==> src/rtl/multicycle_controller_if.sv <==
// Control bundle between the multicycle controller and the shared-resource
// datapath: opcode and memory handshake in, control/mux strobes out.
// The master modport is the controller side; the slave modport is the datapath.
interface multicycle_controller_if #(
  parameter int STATE_W = 4,
  parameter int OP_W    = 6
);
  logic [OP_W-1:0]    opcode;
  logic               mem_ready;
  logic               mem_read;
  logic               mem_write;
  logic               i_or_d;
  logic               ir_write;
  logic               reg_dst;
  logic               mem_to_reg;
  logic               reg_write;
  logic               alu_src_a;
  logic [1:0]         alu_src_b;
  logic [1:0]         alu_op;
  logic [1:0]         pc_src;
  logic               pc_write;
  logic               branch;
  logic               illegal_op;
  logic [STATE_W-1:0] state;

  modport master (
    input  opcode, mem_ready,
    output mem_read, mem_write, i_or_d, ir_write, reg_dst, mem_to_reg,
           reg_write, alu_src_a, alu_src_b, alu_op, pc_src, pc_write,
           branch, illegal_op, state
  );

  modport slave (
    output opcode, mem_ready,
    input  mem_read, mem_write, i_or_d, ir_write, reg_dst, mem_to_reg,
           reg_write, alu_src_a, alu_src_b, alu_op, pc_src, pc_write,
           branch, illegal_op, state
  );
endinterface

==> src/rtl/multicycle_controller.sv <==
// Moore FSM sequencing a shared-memory, shared-ALU multicycle MIPS datapath
// (add/sub/and/or, lw, sw, beq). Control outputs are registered alongside the
// state; only the fetch strobes (gated by mem_ready) and illegal_op (decoded
// from the opcode in DECODE) are combinational.
// Optional feature: define MULTICYCLE_CONTROLLER_JUMP_EN to add the j
// instruction (opcode 000010, JUMP state 9). Without it, 000010 is illegal.
module multicycle_controller #(
  parameter int STATE_W = 4,
  parameter int OP_W    = 6
) (
  input  logic                     clk,
  input  logic                     rst_n,
  multicycle_controller_if.master  bus
);

  typedef enum logic [STATE_W-1:0] {
    FETCH  = STATE_W'(0),
    DECODE = STATE_W'(1),
    MEMADR = STATE_W'(2),
    MEMRD  = STATE_W'(3),
    MEMWB  = STATE_W'(4),
    MEMWR  = STATE_W'(5),
    EXEC   = STATE_W'(6),
    ALUWB  = STATE_W'(7),
    BRANCH = STATE_W'(8),
    JUMP   = STATE_W'(9)
  } state_t;

  localparam logic [OP_W-1:0] OP_RTYPE = OP_W'(6'b000000);
  localparam logic [OP_W-1:0] OP_LW    = OP_W'(6'b100011);
  localparam logic [OP_W-1:0] OP_SW    = OP_W'(6'b101011);
  localparam logic [OP_W-1:0] OP_BEQ   = OP_W'(6'b000100);
`ifdef MULTICYCLE_CONTROLLER_JUMP_EN
  localparam logic [OP_W-1:0] OP_J     = OP_W'(6'b000010);
`endif

  // Registered state and state-decoded outputs
  state_t     r_state;
  logic       r_fetch;      // in FETCH with the instruction request active
  logic       r_mem_read;
  logic       r_mem_write;
  logic       r_i_or_d;
  logic       r_reg_dst;
  logic       r_mem_to_reg;
  logic       r_reg_write;
  logic       r_alu_src_a;
  logic [1:0] r_alu_src_b;
  logic [1:0] r_alu_op;
  logic [1:0] r_pc_src;
  logic       r_pc_write;   // unconditional PC load outside FETCH (jump)
  logic       r_branch;

  // Next-state and the output values that go with it
  state_t     w_next_state;
  logic       w_fetch;
  logic       w_mem_read;
  logic       w_mem_write;
  logic       w_i_or_d;
  logic       w_reg_dst;
  logic       w_mem_to_reg;
  logic       w_reg_write;
  logic       w_alu_src_a;
  logic [1:0] w_alu_src_b;
  logic [1:0] w_alu_op;
  logic [1:0] w_pc_src;
  logic       w_pc_write;
  logic       w_branch;
  logic       w_op_legal;

  // Opcode classification used by DECODE
  always_comb begin
    w_op_legal = 1'b0;
    if (bus.opcode == OP_RTYPE || bus.opcode == OP_LW ||
        bus.opcode == OP_SW    || bus.opcode == OP_BEQ) begin
      w_op_legal = 1'b1;
    end
`ifdef MULTICYCLE_CONTROLLER_JUMP_EN
    if (bus.opcode == OP_J) begin
      w_op_legal = 1'b1;
    end
`endif
  end

  // Next-state logic; FETCH only advances once its request has actually been
  // presented, so the cycle right after reset release issues the first fetch.
  always_comb begin
    w_next_state = FETCH;
    case (r_state)
      FETCH:  w_next_state = (r_fetch && bus.mem_ready) ? DECODE : FETCH;
      DECODE: begin
        if (bus.opcode == OP_LW || bus.opcode == OP_SW) begin
          w_next_state = MEMADR;
        end else if (bus.opcode == OP_RTYPE) begin
          w_next_state = EXEC;
        end else if (bus.opcode == OP_BEQ) begin
          w_next_state = BRANCH;
`ifdef MULTICYCLE_CONTROLLER_JUMP_EN
        end else if (bus.opcode == OP_J) begin
          w_next_state = JUMP;
`endif
        end else begin
          w_next_state = FETCH;
        end
      end
      MEMADR: begin
        if (bus.opcode == OP_LW) begin
          w_next_state = MEMRD;
        end else if (bus.opcode == OP_SW) begin
          w_next_state = MEMWR;
        end else begin
          w_next_state = FETCH;
        end
      end
      MEMRD:  w_next_state = bus.mem_ready ? MEMWB : MEMRD;
      MEMWB:  w_next_state = FETCH;
      MEMWR:  w_next_state = bus.mem_ready ? FETCH : MEMWR;
      EXEC:   w_next_state = ALUWB;
      ALUWB:  w_next_state = FETCH;
      BRANCH: w_next_state = FETCH;
`ifdef MULTICYCLE_CONTROLLER_JUMP_EN
      JUMP:   w_next_state = FETCH;
`endif
      default: w_next_state = FETCH;
    endcase
  end

  // Moore output decode of the state being entered, so outputs are registered
  always_comb begin
    w_fetch      = 1'b0;
    w_mem_read   = 1'b0;
    w_mem_write  = 1'b0;
    w_i_or_d     = 1'b0;
    w_reg_dst    = 1'b0;
    w_mem_to_reg = 1'b0;
    w_reg_write  = 1'b0;
    w_alu_src_a  = 1'b0;
    w_alu_src_b  = 2'b00;
    w_alu_op     = 2'b00;
    w_pc_src     = 2'b00;
    w_pc_write   = 1'b0;
    w_branch     = 1'b0;
    case (w_next_state)
      FETCH: begin
        w_fetch     = 1'b1;
        w_mem_read  = 1'b1;
        w_alu_src_b = 2'b01;
      end
      DECODE: begin
        w_alu_src_b = 2'b11;
      end
      MEMADR: begin
        w_alu_src_a = 1'b1;
        w_alu_src_b = 2'b10;
      end
      MEMRD: begin
        w_mem_read = 1'b1;
        w_i_or_d   = 1'b1;
      end
      MEMWB: begin
        w_reg_write  = 1'b1;
        w_mem_to_reg = 1'b1;
      end
      MEMWR: begin
        w_mem_write = 1'b1;
        w_i_or_d    = 1'b1;
      end
      EXEC: begin
        w_alu_src_a = 1'b1;
        w_alu_op    = 2'b10;
      end
      ALUWB: begin
        w_reg_write = 1'b1;
        w_reg_dst   = 1'b1;
      end
      BRANCH: begin
        w_alu_src_a = 1'b1;
        w_alu_op    = 2'b01;
        w_pc_src    = 2'b01;
        w_branch    = 1'b1;
      end
`ifdef MULTICYCLE_CONTROLLER_JUMP_EN
      JUMP: begin
        w_pc_write = 1'b1;
        w_pc_src   = 2'b10;
      end
`endif
      default: begin
        w_fetch = 1'b0;
      end
    endcase
  end

  // State and output registers; reset forces all strobes low and FETCH selects
  always_ff @(posedge clk or negedge rst_n) begin
    if (!rst_n) begin
      r_state      <= FETCH;
      r_fetch      <= 1'b0;
      r_mem_read   <= 1'b0;
      r_mem_write  <= 1'b0;
      r_i_or_d     <= 1'b0;
      r_reg_dst    <= 1'b0;
      r_mem_to_reg <= 1'b0;
      r_reg_write  <= 1'b0;
      r_alu_src_a  <= 1'b0;
      r_alu_src_b  <= 2'b01;
      r_alu_op     <= 2'b00;
      r_pc_src     <= 2'b00;
      r_pc_write   <= 1'b0;
      r_branch     <= 1'b0;
    end else begin
      r_state      <= w_next_state;
      r_fetch      <= w_fetch;
      r_mem_read   <= w_mem_read;
      r_mem_write  <= w_mem_write;
      r_i_or_d     <= w_i_or_d;
      r_reg_dst    <= w_reg_dst;
      r_mem_to_reg <= w_mem_to_reg;
      r_reg_write  <= w_reg_write;
      r_alu_src_a  <= w_alu_src_a;
      r_alu_src_b  <= w_alu_src_b;
      r_alu_op     <= w_alu_op;
      r_pc_src     <= w_pc_src;
      r_pc_write   <= w_pc_write;
      r_branch     <= w_branch;
    end
  end

  // Instruction load and PC increment both complete with the memory access
  assign bus.ir_write   = r_fetch & bus.mem_ready;
  assign bus.pc_write   = (r_fetch & bus.mem_ready) | r_pc_write;
  assign bus.illegal_op = (r_state == DECODE) & ~w_op_legal;

  assign bus.mem_read   = r_mem_read;
  assign bus.mem_write  = r_mem_write;
  assign bus.i_or_d     = r_i_or_d;
  assign bus.reg_dst    = r_reg_dst;
  assign bus.mem_to_reg = r_mem_to_reg;
  assign bus.reg_write  = r_reg_write;
  assign bus.alu_src_a  = r_alu_src_a;
  assign bus.alu_src_b  = r_alu_src_b;
  assign bus.alu_op     = r_alu_op;
  assign bus.pc_src     = r_pc_src;
  assign bus.branch     = r_branch;
  assign bus.state      = r_state;

endmodule
==> src/flat_wrapper.sv <==
// flat-port wrapper written by rule: the top's interface ports become plain ports
module multicycle_controller_flat 
#(
  parameter int STATE_W = 4,
  parameter int OP_W    = 6
)
  (clk, rst_n, bus_opcode, bus_mem_ready, bus_mem_read, bus_mem_write, bus_i_or_d, bus_ir_write, bus_reg_dst, bus_mem_to_reg, bus_reg_write, bus_alu_src_a, bus_alu_src_b, bus_alu_op, bus_pc_src, bus_pc_write, bus_branch, bus_illegal_op, bus_state);
  multicycle_controller_if #(.STATE_W(STATE_W), .OP_W(OP_W)) bus_i ();
  input  logic clk;
  input  logic rst_n;
  input wire logic [$bits(bus_i.opcode)-1:0] bus_opcode;
  input wire logic [$bits(bus_i.mem_ready)-1:0] bus_mem_ready;
  output wire logic [$bits(bus_i.mem_read)-1:0] bus_mem_read;
  output wire logic [$bits(bus_i.mem_write)-1:0] bus_mem_write;
  output wire logic [$bits(bus_i.i_or_d)-1:0] bus_i_or_d;
  output wire logic [$bits(bus_i.ir_write)-1:0] bus_ir_write;
  output wire logic [$bits(bus_i.reg_dst)-1:0] bus_reg_dst;
  output wire logic [$bits(bus_i.mem_to_reg)-1:0] bus_mem_to_reg;
  output wire logic [$bits(bus_i.reg_write)-1:0] bus_reg_write;
  output wire logic [$bits(bus_i.alu_src_a)-1:0] bus_alu_src_a;
  output wire logic [$bits(bus_i.alu_src_b)-1:0] bus_alu_src_b;
  output wire logic [$bits(bus_i.alu_op)-1:0] bus_alu_op;
  output wire logic [$bits(bus_i.pc_src)-1:0] bus_pc_src;
  output wire logic [$bits(bus_i.pc_write)-1:0] bus_pc_write;
  output wire logic [$bits(bus_i.branch)-1:0] bus_branch;
  output wire logic [$bits(bus_i.illegal_op)-1:0] bus_illegal_op;
  output wire logic [$bits(bus_i.state)-1:0] bus_state;
  assign bus_i.opcode = bus_opcode;
  assign bus_i.mem_ready = bus_mem_ready;
  assign bus_mem_read = bus_i.mem_read;
  assign bus_mem_write = bus_i.mem_write;
  assign bus_i_or_d = bus_i.i_or_d;
  assign bus_ir_write = bus_i.ir_write;
  assign bus_reg_dst = bus_i.reg_dst;
  assign bus_mem_to_reg = bus_i.mem_to_reg;
  assign bus_reg_write = bus_i.reg_write;
  assign bus_alu_src_a = bus_i.alu_src_a;
  assign bus_alu_src_b = bus_i.alu_src_b;
  assign bus_alu_op = bus_i.alu_op;
  assign bus_pc_src = bus_i.pc_src;
  assign bus_pc_write = bus_i.pc_write;
  assign bus_branch = bus_i.branch;
  assign bus_illegal_op = bus_i.illegal_op;
  assign bus_state = bus_i.state;
  multicycle_controller #(.STATE_W(STATE_W), .OP_W(OP_W)) u_core (.clk(clk), .rst_n(rst_n), .bus(bus_i));
endmodule
==> config.mk <==
export PLATFORM = ihp-sg13g2
export DESIGN_NAME = multicycle_controller_flat
export DESIGN_NICKNAME = d
export VERILOG_FILES = /design/src/rtl/multicycle_controller_if.sv /design/src/rtl/multicycle_controller.sv /design/src/flat_wrapper.sv
export SDC_FILE = /design/constraint.sdc
export NUM_CORES = 1
export LEC_CHECK = 0
export BUFFER_PORTS_ARGS = -buffer_cell sg13g2_buf_1
export CORE_AREA = 22 22 85 88
export DETAILED_ROUTE_END_ITERATION = 12
export DIE_AREA = 0 0 107 110
export HOLD_SLACK_MARGIN = 0.06
export PLACE_DENSITY = 0.64
export SKIP_CTS_REPAIR_TIMING = 1
export SLEW_MARGIN = 20
export SYNTH_ARGS = -nofsm -noshare
export SYNTH_HDL_FRONTEND = slang
export SYNTH_SLANG_ARGS = --single-unit
export TNS_END_PERCENT = 100
==> constraint.sdc <==
create_clock -name clk -period 1.36 [get_ports clk]
set_input_delay 0.272 -clock clk [delete_from_list [all_inputs] [get_ports clk]]
set_output_delay 0.272 -clock clk [all_outputs]
set_load 0.005 [all_outputs]
==> results.cfg, run 1 <==
[timing]
setup-violations-final = 0
fmax_ghz = 0.8078
fin_tns_setup_ns = 0
slew_headroom = 0.8951
clock_skew_ns = 0.003881
post-route-period-util = 0.9102
hold_viol = 0
rsz0062_at_grt = no
drv_fanout = 0
slew_viol_final = 0
worstMarginPinSlew_ns = 0.2631
min_period_ns = 1.238

[place]
place.gp.congestion = 0.4803
io_buffers = 28
dp_hpwl_mm = 2.224

[routing]
drt_pass1_iterations = 4
wirelength_mm = 2.624
wl_per_cell_um = 24.30
vias_per_cell = 5.398
ant_nets = 0
dr_total_vias = 583
drc = 0
drt_iter0_markers = 45

[critical_path]
reg2regPathDepth = 6
endpoint_kind = output port
slowest_delay_ns = 0.23
arrival_ns = 0.97
r2r_end = u_core.bus.i_or_d$_DFF_PN0_
reg2reg_slack_ns = 0.17
worst-path-buf-inv = 2
path_cells = buf_1 > or4_1 > a21oi_1 > a21oi_1 > and2_1 > buf_1
timing.rr.start = u_core.bus.state[0]$_DFF_PN0_
crit_slowest_cell = or4_1
cp.required_ns = 1.09
crit_family = simple AND/OR/NAND/NOR gates
path_max_fanout = 4
crit_type = in -> out
critPathLaunchType = input port

[global_route]
grt_pass1_vias = 583
grtUsageTotal = 0.03244
grt_max_degree = 9
overflow = 0
grt_pass1_wl_mm = 3.981
antenna_found_initial = 0

[synth]
synth_area_leaders = dfrbpq_1, a21oi_1, and3_1
synth_seq_cells = 15
synthTopCellsByCount = dfrbpq_1, a21oi_1, buf_1
synth_top_area_frac = 0.5641
ys_warn_count = 1
ys_seq_area_frac = 0.5641
avgSynthCellArea_um2 = 17.60
yosysUniqueCellTypes = 27
syn-num-nets = 83
synthCells = 74
syn_area_um2 = 1303
yosys.area.top_type = dfrbpq_1
synth_most_common_cell = dfrbpq_1
ys.flop_type = dfrbpq_1

[die]
taps = 0
start_util = 0.3224
io_pins = 30
die_x_um = 107
die_area_um2 = 11770
dieHeight_um = 110
core-area_um2 = 4041
rows = 17

[clocking]
htree_num_levels = 2
cts_buffers = 5
clockBufferDepth = 2
clk_latency_ns = 0.17
path_clk_slew_ns = 0.05
cts_root_buf = buf_2
cts.sinks = 15
cts_tree = done

[final_layout]
nets = 118
n_antenna_cell = 0
largest_register_ffs = 4
drive_above_1_share = 0.09259
area_delta_synth_final_pct = 19.78
nFillCells = 268

[outcome]
status = finished clean

[flow_run]
drv_cap = 0

[pwr]
fin_total_pwr_uw = 939.4
irDropWorstVdd_mv = 1.402
power_per_cell_area_nw_per_um2 = 602.0
static-leakage-power_uw = 0.1584

[min_path]
hp-class = in -> reg
worstHoldStart = bus_opcode[2]
holdPathStages = 2
hold_path_end = u_core.bus.state[3]$_DFF_PN0_
==> per-stage QoR <==
step / util / hold WS, ns / worst slack, ns / cell area, µm² / cells
floorplan: - / 0.3488 / 0.3165 / 1303 / 74
global placement: 0.3727 / 0.3493 / 0.1336 / 1506 / 102
detailed placement: 0.3727 / 0.3545 / 0.1217 / 1506 / 102
CTS: 0.3853 / 0.2877 / 0.06330 / 1557 / 108
global route: 0.3862 / 0.2868 / 0.01842 / 1560 / 108
finish: 0.3862 / 0.2894 / 0.1221 / 1560 / 108
==> power by group <==
part | internal, µW | switching, µW
registers | 641 | 12.6
clock network | 74.6 | 87.6
logic | 56.9 | 66.8
total | 772 | 167
==> layout by cell type, fill, tap and decap left out, types with 2 or more instances in the layout <==
cell type	n
nor2_2	2
or2_1	3
and2_1	4
nand3_1	2
buf_2	5
nand3b_1	2
nand2_1	4
a22oi_1	2
nand4_1	2
nor3_1	2
a221oi_1	2
a21oi_1	5
dfrbpq_1	15
inv_1	5
o21ai_1	3
buf_1	33
nor2_1	3
a21o_1	2
and3_1	3
==> per-layer routing <==
metal | up-vias | routed length [µm] | global-route usage
Metal5 | - | 0 | 0
Metal4 | 0 | 86 | 0
Metal3 | 15 | 1054 | 0.04809
Metal2 | 233 | 1483 | 0.08578
Metal1 | 335 | - | -
==> kinds of logic after synthesis <==
logic type             after synthesis  share of synthesized area
and+or+nand+nor                     35                     0.2716
DFF                                 15                     0.5641
AOI/OAI and AO/OA                   14                     0.1142
buffers and inverters                9                    0.04457
other                                1                   0.005571
==> area by class of cell <==
type,count,area [µm²],share of cell area
flip-flops and latches,15,734.8,0.4709
clock buffers,5,45.36,0.02907
multi-input cells,49,506.2,0.3244
repair buffers,33,239.5,0.1535
tie cells,1,7.258,0.004651
clock inverters,1,5.443,0.003488
inverters,4,21.77,0.01395
==> how the worst max path moves through the flow <==
stage,cells after the start,startpoint,slack (ns),to
final,6,bus_opcode[3],0.12,bus_illegal_op
after CTS,5,u_core.bus.state[0]$_DFF_PN0_,0.06,bus_illegal_op
after detailed placement,6,bus_opcode[3],0.12,bus_illegal_op
after global routing,5,u_core.bus.state[0]$_DFF_PN0_,0.02,bus_illegal_op
after global placement,6,bus_opcode[3],0.13,bus_illegal_op
after floorplan,4,bus_opcode[3],0.32,bus_illegal_op
Note: power is estimated with default switching activity, not from simulation.
==> run 2, diff against run 1 <==
Settings changed: ABC_AREA set to 1, PLACE_DENSITY 0.64 to 0.67.
==> run 2 against run 1 <==
  * Total power shrank 5.7%
  * Register-to-register slack gained 0.19 ns
  * Clock skew grew 0.0035 ns
  * First-iteration DRC count shrank 13%
  * Sequential cell count is the same
  * Combinational power shrank 33%
  * Worst hold slack gained 0.029 ns
  * Critical path depth is the same
  * Cell count grew 20%
  * Critical path type is now reg -> out
==> results.cfg, run 2 <==
[min_path]
hp-class = in -> reg
worstHoldStart = bus_mem_ready

[synth]
yosys.area.top_type = dfrbpq_1
ys_warn_count = 1
ys_seq_area_frac = 0.5133
synthTopCellsByCount = inv_1, dfrbpq_1, nand2_1
yosysUniqueCellTypes = 15
synth-compound-area-share = 0.01901
synth-simple-area-share = 0.3460
synth_top_area_frac = 0.5133
synth_comb_area_leader = simple AND/OR/NAND/NOR gates
synth_area_leaders = dfrbpq_1, inv_1, nand2_1
ys.flop_type = dfrbpq_1
syn-num-nets = 109
synth_most_common_cell = inv_1
synth_xor_area_frac = 0
synth_seq_cells = 15
syn_area_um2 = 1432
synthCells = 100
avgSynthCellArea_um2 = 14.32
synthMuxAreaShare = 0

[routing]
wl_metal2_mm = 1.425
vias_per_cell = 4.915
wl_metal4_um = 46
wl_metal3_mm = 1.105
wirelength_mm = 2.577
dr_total_vias = 639
wl_per_cell_um = 19.82
drt_pass1_iterations = 4
drc = 0
drt_iter0_markers = 39
ant_nets = 0

[final_layout]
drive_above_1_share = 0.2077
utilization = 0.4104
largest_register_ffs = 4
most-common-layout-cells = buf_1, inv_1, nand2_1, dfrbpq_1
n_antenna_cell = 0
area_delta_synth_final_pct = 15.84
nFillCells = 273
nets = 140
layout_commonest_cell = buf_1

[clocking]
cts_root_buf = buf_2
clockBufferDepth = 2
cts_buffers = 5
clk_latency_ns = 0.18
htree_num_levels = 2
cts.sinks = 15
path_clk_slew_ns = 0.05
cts_tree = done

[timing]
drv_fanout = 0
slew_viol_final = 0
worstMarginPinSlew_ns = 0.2060
fin_tns_setup_ns = 0
slew_headroom = 0.9178
clock_skew_ns = 0.007387
rsz0062_at_grt = no
min_period_ns = 1.223
setup-violations-final = 0
post-route-period-util = 0.8993
fmax_ghz = 0.8176
hold_viol = 0

[critical_path]
critPathLaunchType = register
path_cells = nor2_2 > inv_2 > nor3_2 > inv_2 > nor3_1 > buf_1
crit_type = reg -> out
crit_slowest_cell = dfrbpq_1
timing.rr.start = u_core.bus.state[3]$_DFF_PN0_
cp.required_ns = 1.09
crit_family = simple AND/OR/NAND/NOR gates
reg2reg_slack_ns = 0.36
endpoint_kind = output port
path_max_fanout = 6
slowest_delay_ns = 0.22
cp-startpoint = u_core.bus.state[3]$_DFF_PN0_
arrival_ns = 0.95
path_common_cell = inv_2
worst-path-buf-inv = 3

[outcome]
status = finished clean

[global_route]
grt_pass1_vias = 658
grt_max_degree = 9
overflow = 0
grt_pass1_wl_mm = 4.183
antenna_found_initial = 0
grtUsageTotal = 0.03388

[pwr]
static-leakage-power_uw = 0.1516
irDropWorstVdd_mv = 6.289
power_per_cell_area_nw_per_um2 = 534.0

[place]
io_buffers = 28
place.gp.congestion = 0.4891
dp_hpwl_mm = 2.214

[die]
start_util = 0.3543
io_pins = 30
dieHeight_um = 110
rows = 17
die_area_um2 = 11770
core-area_um2 = 4041
die_x_um = 107
taps = 0

[flow_run]
drv_cap = 0
==> run 2: per-layer routing <==
layer | track usage | vias to the layer above | share of wire
Metal1 | - | 363 | -
Metal2 | 0.08742 | 265 | 0.55
Metal4 | 0 | 0 | 0.018
Metal3 | 0.05191 | 11 | 0.43
Metal5 | 0 | - | 0
==> run 2: final timing paths <==
check                                             endpoint  cells past startpoint
max in group asynchronous  u_core.bus.mem_to_reg$_DFF_PN0_                      2
hold / removal             u_core.bus.mem_to_reg$_DFF_PN0_                      3
hold reg to reg            u_core.bus.mem_to_reg$_DFF_PN0_                      2
setup / recovery                            bus_illegal_op                      6
min in group asynchronous    u_core.bus.state[0]$_DFF_PN0_                      1
setup reg to reg               u_core.bus.i_or_d$_DFF_PN0_                      9
==> run 2: layout make-up <==
type,instances,area (µm²),area share
clock buffers,5,45.36,0.02735
clock inverters,1,5.443,0.003282
inverters,23,130.6,0.07877
multi-input cells,56,522.5,0.3151
flip-flops and latches,15,734.8,0.4431
tie cells,1,7.258,0.004376
repair buffers,29,212.3,0.1280
==> run 2: worst reg2reg max path: stages, from the launching register on <==
cell and delay [ns]:
dfrbpq_1 0.22, nor2_2 0.08, inv_2 0.06, nor3_2 0.15, nand2_2 0.10, nand2_2 0.06
nor2_1 0.06, nor2_2 0.06, nand2_2 0.05, nand2_1 0.04
==> run 2: cells by family (layout without fill, tap and decap cells) <==
family | after synthesis | count (layout)
other | 1 | 1
AOI/OAI and AO/OA | 3 | 3
buffers and inverters | 28 | 58
and+or+nand+nor | 53 | 53
DFF | 15 | 15
==> run 2: through the flow <==
| stage | hold WS, ns | cell area [µm²] | std cells | setup slack (ns) | power, µW |
|---|---|---|---|---|---|
| floorplan | 0.3453 | 1432 | 100 | 0.4532 | 686.3 |
| global placement | 0.3729 | 1608 | 124 | 0.2913 | 724.7 |
| detailed placement | 0.3698 | 1608 | 124 | 0.2551 | 726.7 |
| CTS | 0.3034 | 1658 | 130 | 0.1145 | 894.5 |
| global route | 0.3271 | 1658 | 130 | 0.03763 | 920.1 |
| finish | 0.3183 | 1658 | 130 | 0.1370 | 885.6 |
==> run 2: power breakdown <==
group          total, µW  switching, µW  internal, µW
sequential           632           8.22           624
combinational       83.0           51.3          31.7
clock                171           95.7          74.7
